File: src/rtl/pc_sequencer_pkg.sv
// Shared core definitions for the fetch PC sequencer: state encoding and
// architectural constants.
package pc_sequencer_pkg;

    localparam int unsigned XLEN        = 32;
    localparam int unsigned INSTR_BYTES = 4;

    localparam logic [XLEN-1:0] DEFAULT_RESET_PC = 32'h0000_0000;

    typedef enum logic [1:0] {
        ST_IDLE = 2'b00,
        ST_RUN  = 2'b01,
        ST_TRAP = 2'b10
    } pc_state_e;

endpackage : pc_sequencer_pkg

File: src/rtl/pc_sequencer.sv
// Fetch PC sequencer: sequential fetch, branch/jump redirect with flush,
// misaligned-target trap and a saturating redirect counter.
module pc_sequencer
    import pc_sequencer_pkg::*;
#(
    parameter logic [31:0] RESET_PC = DEFAULT_RESET_PC,
    parameter int unsigned CNT_W    = 16
) (
    input  logic             clk,
    input  logic             rst_n,
    input  logic             boot_i,
    input  logic             stall_i,
    input  logic             imem_ready_i,
    input  logic             ex_valid_i,
    input  logic             ex_taken_br_i,
    input  logic             ex_is_jal_i,
    input  logic             ex_is_jalr_i,
    input  logic [31:0]      ex_br_tgt_pc_i,
    input  logic [31:0]      ex_jalr_tgt_pc_i,
    input  logic             trap_clr_i,
    output logic             fetch_req_o,
    output logic [31:0]      pc_o,
    output logic             flush_o,
    output logic             trap_o,
    output logic [31:0]      trap_pc_o,
    output logic [CNT_W-1:0] redirect_cnt_o
);

    pc_state_e        state_q, state_d;
    logic [31:0]      pc_q, pc_d;
    logic [31:0]      trap_pc_q, trap_pc_d;
    logic [CNT_W-1:0] cnt_q, cnt_d;
    logic             fetch_req_q;
    logic             trap_q;

    logic             redirect;
    logic [31:0]      target;

    // JALR targets have bit 0 cleared; everything else uses pc+imm.
    assign redirect = ex_valid_i & (ex_taken_br_i | ex_is_jal_i | ex_is_jalr_i);
    assign target   = ex_is_jalr_i ? (ex_jalr_tgt_pc_i & ~32'h0000_0001)
                                   : ex_br_tgt_pc_i;

    // Next-state, next-PC and combinational flush.
    always_comb begin
        state_d   = state_q;
        pc_d      = pc_q;
        trap_pc_d = trap_pc_q;
        cnt_d     = cnt_q;
        flush_o   = 1'b0;

        case (state_q)
            ST_IDLE: begin
                if (boot_i) begin
                    state_d = ST_RUN;
                end
            end
            ST_RUN: begin
                if (redirect) begin
                    flush_o = 1'b1;
                    if (target[1:0] == 2'b00) begin
                        pc_d = target;
                        if (cnt_q != {CNT_W{1'b1}}) begin
                            cnt_d = cnt_q + CNT_W'(1);
                        end
                    end else begin
                        state_d   = ST_TRAP;
                        trap_pc_d = target;
                    end
                end else if (imem_ready_i && !stall_i) begin
                    pc_d = pc_q + 32'(INSTR_BYTES);
                end
            end
            ST_TRAP: begin
                if (trap_clr_i) begin
                    state_d = ST_RUN;
                end
            end
            default: begin
                state_d = ST_IDLE;
            end
        endcase
    end

    // State and registered outputs; fetch_req/trap flags follow the next state.
    always_ff @(posedge clk or negedge rst_n) begin
        if (!rst_n) begin
            state_q     <= ST_IDLE;
            pc_q        <= RESET_PC;
            trap_pc_q   <= 32'h0000_0000;
            cnt_q       <= '0;
            fetch_req_q <= 1'b0;
            trap_q      <= 1'b0;
        end else begin
            state_q     <= state_d;
            pc_q        <= pc_d;
            trap_pc_q   <= trap_pc_d;
            cnt_q       <= cnt_d;
            fetch_req_q <= (state_d == ST_RUN);
            trap_q      <= (state_d == ST_TRAP);
        end
    end

    assign fetch_req_o    = fetch_req_q;
    assign pc_o           = pc_q;
    assign trap_o         = trap_q;
    assign trap_pc_o      = trap_pc_q;
    assign redirect_cnt_o = cnt_q;

endmodule : pc_sequencer

File: config.mk
export PLATFORM = ihp-sg13g2
export DESIGN_NAME = pc_sequencer
export DESIGN_NICKNAME = d
export VERILOG_FILES = /design/src/rtl/pc_sequencer_pkg.sv /design/src/rtl/pc_sequencer.sv
export SDC_FILE = /design/constraint.sdc
export NUM_CORES = 1
export LEC_CHECK = 0
export BUFFER_PORTS_ARGS = -buffer_cell sg13g2_buf_4
export CORE_ASPECT_RATIO = 2
export CORE_MARGIN = 20
export CORE_UTILIZATION = 45
export DETAILED_ROUTE_END_ITERATION = 12
export PLACE_DENSITY = 0.83
export SLEW_MARGIN = 15
export SYNTH_ARGS = -nofsm -noshare
export SYNTH_HDL_FRONTEND = slang
export SYNTH_SLANG_ARGS = --single-unit
File: constraint.sdc
create_clock -name clk -period 2.2 [get_ports clk]
set_input_delay 0.11 -clock clk [delete_from_list [all_inputs] [get_ports clk]]
set_output_delay 0.11 -clock clk [all_outputs]
set_load 0.01 [all_outputs]
==> results.cfg, run 1 <==
[run_status]
status = finished with violations
violations = fanout limit

[die]
design.portCount = 157
die_y_um = 232
die_area_mm2 = 0.0316
fp.dieW_um = 136
floorplan.rows = 50
tapcell.inserted = 0
core_area_mm2 = 0.0181
initial_utilization = 0.459

[place]
buffer_ports.inserted = 155
routabilityCongestion = 0.544
dp.final_hpwl_um = 18000
placement.cell_area_mm2 = 0.0106

[setup_path]
crit_path_start = pc_o[2]
type_of_the_worst_setup_path = flip-flop to flip-flop
cp.required_ns = 2.36
rrSetupSlack_ns = 0.50
cp_max_fo = 8
timing.critical_path.to = pc_o[29]
path_common_cell = nand3_1
worstSetupPathDepth = 6
setup.worst_path.start_class = flip-flop
cp_cell_sequence = nand3_1 -> nor4_2 -> buf_1 -> nand3_1 -> a21o_1 -> a22oi_1
worstRegToRegCells = 6
crit-reg2reg-capture = pc_o[29]
crit_path_top_delay_cell = nor4_2
worst-endpoint-arrival_ns = 1.86
worst_path_dominant_cell_family = simple AND/OR/NAND/NOR gates
max_stage_delay_ns = 0.35
critical_path.n_buffers_inverters = 1
start_of_the_worst_register_to_register_path = pc_o[2]
setup.worst_path.end_class = flip-flop

[synthesis]
muxShareOfSynthArea = 0.109
synth_simple_gate_area_frac = 0.195
synth_largest_area_cell = dfrbpq_1
synth_compound_gate_area_share = 0.135
mappedNetlistArea_mm2 = 0.00832
synthTopCellsByArea = dfrbpq_1 48%, mux2_1 11%, a21oi_1 4.1%
synth_fp_nets = 566
post_synth_inst_count = 492
post_synthesis_sequential_area_ratio = 0.483
synthesized_flop_and_latch_total = 82
synth_comb_area_leader = simple AND/OR/NAND/NOR gates
synth_top_area_frac = 0.483
netlist-cell-type-count = 31
synth_warnings = 1
yosys.area_share.xor_xnor = 0.0174
syn_avg_cell_area_um2 = 16.9

[flow_run]
drv.max_cap_violation_count = 0

[cts]
clk_pin_slew_ns = 0.03
clk_root_buffer_cell = buf_8
post-cts-setup-buffers = 0
longest_clk_path_bufs = 2
count_of_instances_resized_after_the_clock_tree_is_built = 0
worst_skew_pair.late_latency_ns = 0.30
clock-sinks = 82
cts.hold.buffers_added = 0
cts_tree = done
cts-buffers-inserted = 17
number_of_levels_in_the_clock_h_tree = 4

[layout]
antenna_cells = 0
fill_cells = 872
area_growth_syn_to_layout_pct = 37.1
drive_gt1_frac = 0.256
layout.nets = 753
final_cell_area_mm2 = 0.0114

[drt]
detail_route.wirelength_um = 21900
drcViolationCount = 0
num_vias = 4477
post_drt_via_cell_ratio = 6.48
wirelength_metal2_um = 12400
routed-wl-metal4_um = 1280
drt-pass1-iter-count = 4
postRouteAntennaNets = 0
wire_per_inst_um = 31.6
detail_route.iter0.violations = 334
routed-wl-metal3_um = 8230

[sta]
max_fclk_ghz = 0.587
setup_repair_after_global_routing_missed_its_margin = no
slew_violations = 0
total_neg_setup_slack_ns = 0
skew_ns = 0.00606
timing.final.crit_share = 0.775
max_slew_margin = 0.839
final-setup-viol-count = 0
max_fanout_violation_count = 1
final.min_clock_period_ns = 1.70
hold_viol_final = 0
worst_slew_pin_slew_ns = 0.404

[global_routing]
grt_start_max_net_pins = 17
initial_antenna_violation_count = 0
gr-total-overflow = 0
global_route_wire_length_before_repair_um = 32700
grt_pass1_vias = 4396
track_usage = 0.0961

[min_path]
timing.hold.worst_path_depth = 3
hold_path.class = primary input to flip-flop
hold_start = ex_br_tgt_pc_i[1]

[power_and_ir_drop]
p_comb_frac = 0.274
pwr_density_cell_mw_per_mm2 = 580
internal_power_mw = 4.94
part_of_the_power_in_the_clock_network = 0.243
p_sw_frac = 0.253
power_frac_seq = 0.483
leakage_nw = 522
post-layout-total-power_mw = 6.62
p_sw_mw = 1.67
peak_supply_drop_v = 0.00692
[final cells by class]
cell class,instances,area (um^2),area share
flip-flops and latches,82,4020,0.352
multi-input cells,346,3810,0.333
repair buffers,207,2630,0.230
clock buffers,17,749,0.0656
inverters,25,136,0.0119
clock inverters,14,76.2,0.00668
[flip-flops by register name, indices dropped and copies added (netlist names)]
signal / flops
redirect_cnt_o: 16
pc_o: 32
trap_pc_o: 32
state_q: 2
[worst min-delay path by stage]
| stage | to | slack [ns] |
|---|---|---|
| 4_1_cts | trap_pc_o[1] | 0.003 |
| 2_1_floorplan | pc_o[0] | 0.21 |
| 3_3_place_gp | pc_o[0] | 0.27 |
| 5_1_grt | state_q[1] | 0.01 |
| 6_report | trap_pc_o[1] | 0.02 |
| 3_5_place_dp | pc_o[0] | 0.28 |
[power groups by stage]
stage	logic, mW	registers, mW	clock network [mW]
floorplan	0.684	3.21	0
global placement	1.77	3.17	0
detailed placement	1.82	3.21	0
CTS	1.83	3.20	1.63
global route	1.95	3.26	1.69
finish	1.81	3.20	1.61
[cell usage in the layout (no fill, tap or decap), drive strengths merged, types with 13 or more instances in the layout]
master | netlist | final
nor2 | 34 | 34
a21o | 13 | 13
nand4 | 17 | 17
nand3 | 17 | 17
inv | 25 | 39
dfrbpq | 82 | 82
buf | 39 | 224
o21ai | 37 | 37
mux2 | 50 | 50
a22oi | 22 | 22
a21oi | 38 | 38
and2 | 21 | 21
nand2 | 18 | 18
[per-stage QoR]
step	hold WS (ns)	util	setup slack, ns	cells
global placement	0.269	0.584	0.611	660
finish	0.0217	0.629	0.495	691
global route	0.0130	0.629	0.396	691
CTS	0.00326	0.629	0.549	691
floorplan	0.207	-	0.965	492
detailed placement	0.279	0.584	0.568	660
[layer usage]
metal,track usage,vias to the layer above,part of all wire
Metal1,-,2196,-
Metal2,0.274,2076,0.56
Metal3,0.123,205,0.38
Metal4,0.00316,0,0.059
Metal5,0,-,0
[cells in the mapped netlist]
| master | n |
|---|---|
| dfrbpq_1 | 82 |
| and2_1 | 21 |
| xnor2_1 | 8 |
| nand2b_1 | 8 |
| buf_8 | 3 |
| nor3_1 | 12 |
| a221oi_1 | 3 |
| nor4_2 | 1 |
| buf_1 | 18 |
| or2_1 | 12 |
| inv_1 | 25 |
| nor2b_1 | 8 |
| nor2_1 | 33 |
| or4_1 | 1 |
| nor2_2 | 1 |
| a21oi_1 | 38 |
| nand3b_1 | 2 |
| nor4_1 | 3 |
| a21o_1 | 13 |
| mux2_1 | 50 |
| nand3_1 | 17 |
| a22oi_1 | 22 |
| buf_2 | 18 |
| and3_1 | 7 |
| nand2_1 | 18 |
| or3_1 | 2 |
| nor2b_2 | 1 |
| and4_1 | 9 |
| xor2_1 | 2 |
| nand4_1 | 17 |
| o21ai_1 | 37 |
[cells by family after synthesis]
logic type | count (synthesis)
xor gates and xnor gates | 10
DFF | 82
and+or+nand+nor | 173
buffers and inverters | 64
muxes | 50
AOI/OAI and AO/OA | 113
[worst register-to-register path: stages (launching register included)]
cell,delay (ns)
dfrbpq_1,0.26
nand3_1,0.28
nor4_2,0.35
buf_1,0.24
nand3_1,0.18
a21o_1,0.16
a22oi_1,0.10
Note: power is estimated with default switching activity, not from simulation.
==> inputs of run 2 (changes only) <==
- clock period: 2.2 -> 1.6 ns (I/O delays scaled with it)
==> results.cfg, run 2 (synthesized netlist as in run 1, its figures left out) <==
[die]
floorplan.rows = 50
design.portCount = 157
tapcell.inserted = 0
die_area_mm2 = 0.0316
initial_utilization = 0.459
die_y_um = 232
fp.dieW_um = 136
core_area_mm2 = 0.0181

[sta]
hold_viol_final = 0
slew_violations = 0
worst_slew_pin_slew_ns = 0.365
max_slew_margin = 0.854
skew_ns = 0.0115
timing.hold.ws_ns = 0.0255
total_neg_setup_slack_ns = 0
timing.final.crit_share = 0.949
setup_repair_after_global_routing_missed_its_margin = no
max_fanout_violation_count = 1
max_fclk_ghz = 0.658
final-setup-viol-count = 0
final.min_clock_period_ns = 1.52

[power_and_ir_drop]
pwr_density_cell_mw_per_mm2 = 787
peak_supply_drop_v = 0.00474
leakage_nw = 503

[setup_path]
cp.required_ns = 1.75
type_of_the_worst_setup_path = primary input to flip-flop
worst-endpoint-arrival_ns = 1.67
cp_max_fo = 8
setup.worst_path.end_class = flip-flop
setup.worst_path.start_class = primary input

[drt]
drt-pass1-iter-count = 4
wire_per_inst_um = 31.2
wirelength_metal2_um = 12900
postRouteAntennaNets = 0
num_vias = 4540
routed-wl-metal3_um = 8120
routed-wl-metal4_um = 1050
post_drt_via_cell_ratio = 6.39
drcViolationCount = 0
detail_route.wirelength_um = 22100
detail_route.iter0.violations = 308

[layout]
mostFrequentLayoutCell = buf_4
fill_cells = 909
finalNonFillerCells = 710
layout.cells.most_common_list = 155 x buf_4, 82 x dfrbpq_1, 62 x buf_1, 50 x mux2_1, 39 x inv_1
layout.nets = 772
drive_gt1_frac = 0.254
area_growth_syn_to_layout_pct = 39.5
antenna_cells = 0
finalCoreUtilization = 0.640

[place]
placedCellCount = 673
buffer_ports.inserted = 155
dp.final_hpwl_um = 18200
routabilityCongestion = 0.551

[cts]
worst_skew_pair.late_latency_ns = 0.30
cts-buffers-inserted = 17
clk_root_buffer_cell = buf_8
clk_pin_slew_ns = 0.03
clock-sinks = 82
number_of_levels_in_the_clock_h_tree = 4
longest_clk_path_bufs = 2
cts_tree = done

[global_routing]
grt_pass1_vias = 4330
track_usage = 0.0966
global_route_wire_length_before_repair_um = 32800
grt_util_metal3 = 0.120
initial_antenna_violation_count = 0
gr_layer_usage_metal4 = 0.00216
grt_util_metal2 = 0.280
globalRoute.busiestLayer = Metal2
grt_start_max_net_pins = 17
gr-total-overflow = 0

[run_status]
status = finished with violations
violations = fanout limit

[min_path]
hold_path.class = primary input to flip-flop

[flow_run]
drv.max_cap_violation_count = 0
run 2: changes by cell type in the layout (fill, tap and decap cells not counted), sizes merged:
cell,change
buf,+15
dlygate4sd3,+4
run 2: where the power goes:
group	switching (mW)	internal, mW
logic	1.14	1.41
registers	0.504	3.89
clock network	0.674	1.52
run 2: stage by stage:
stage | power [mW] | cell area [um^2] | setup slack, ns
global route | 9.52 | 11600 | 0.00726
detailed placement | 6.94 | 10700 | 0.0931
CTS | 9.17 | 11600 | 0.0744
floorplan | 5.36 | 8320 | 0.365
finish | 9.14 | 11600 | 0.0813
global placement | 6.82 | 10700 | 0.125
run 2: critical path, cell delays in order:
cell and delay [ns]:
dlygate4sd3_1 0.36, buf_4 0.08, or3_1 0.18, a221oi_1 0.20, o21ai_1 0.15, buf_1 0.19
buf_1 0.18, a21o_1 0.14, a22oi_1 0.11
run 2: what timing repair did:
item                                    CTS  global route
hold endpoints to repair                  7             0
resized for setup                         0             1
setup buffers                             0             2
hold buffers                              4             0
endpoints found under the setup margin    0            10
run 2: routing by layer:
layer	up-vias	share of wire
Metal4	5	0.048
Metal5	-	0.0016
Metal3	189	0.37
Metal1	2234	-
Metal2	2112	0.58
run 2: path summary, 6_finish.rpt:
check	startpoint	end	slack, ns	cells after the start
max reg2reg	pc_o[12]	pc_o[31]	0.12	8
min	ex_br_tgt_pc_i[0]	trap_pc_o[0]	0.03	3
max	ex_br_tgt_pc_i[1]	pc_o[15]	0.08	9
max in group asynchronous	rst_n	redirect_cnt_o[5]	0.65	4
min in group asynchronous	rst_n	redirect_cnt_o[8]	0.38	2
min reg2reg	pc_o[1]	pc_o[1]	0.28	1
run 2: cell type report:
cell class,instances,area (um^2),share of cell area
flip-flops and latches,82,4020,0.346
clock buffers,17,749,0.0645
repair buffers,226,2830,0.243
multi-input cells,346,3810,0.328
inverters,25,136,0.0117
clock inverters,14,76.2,0.00656
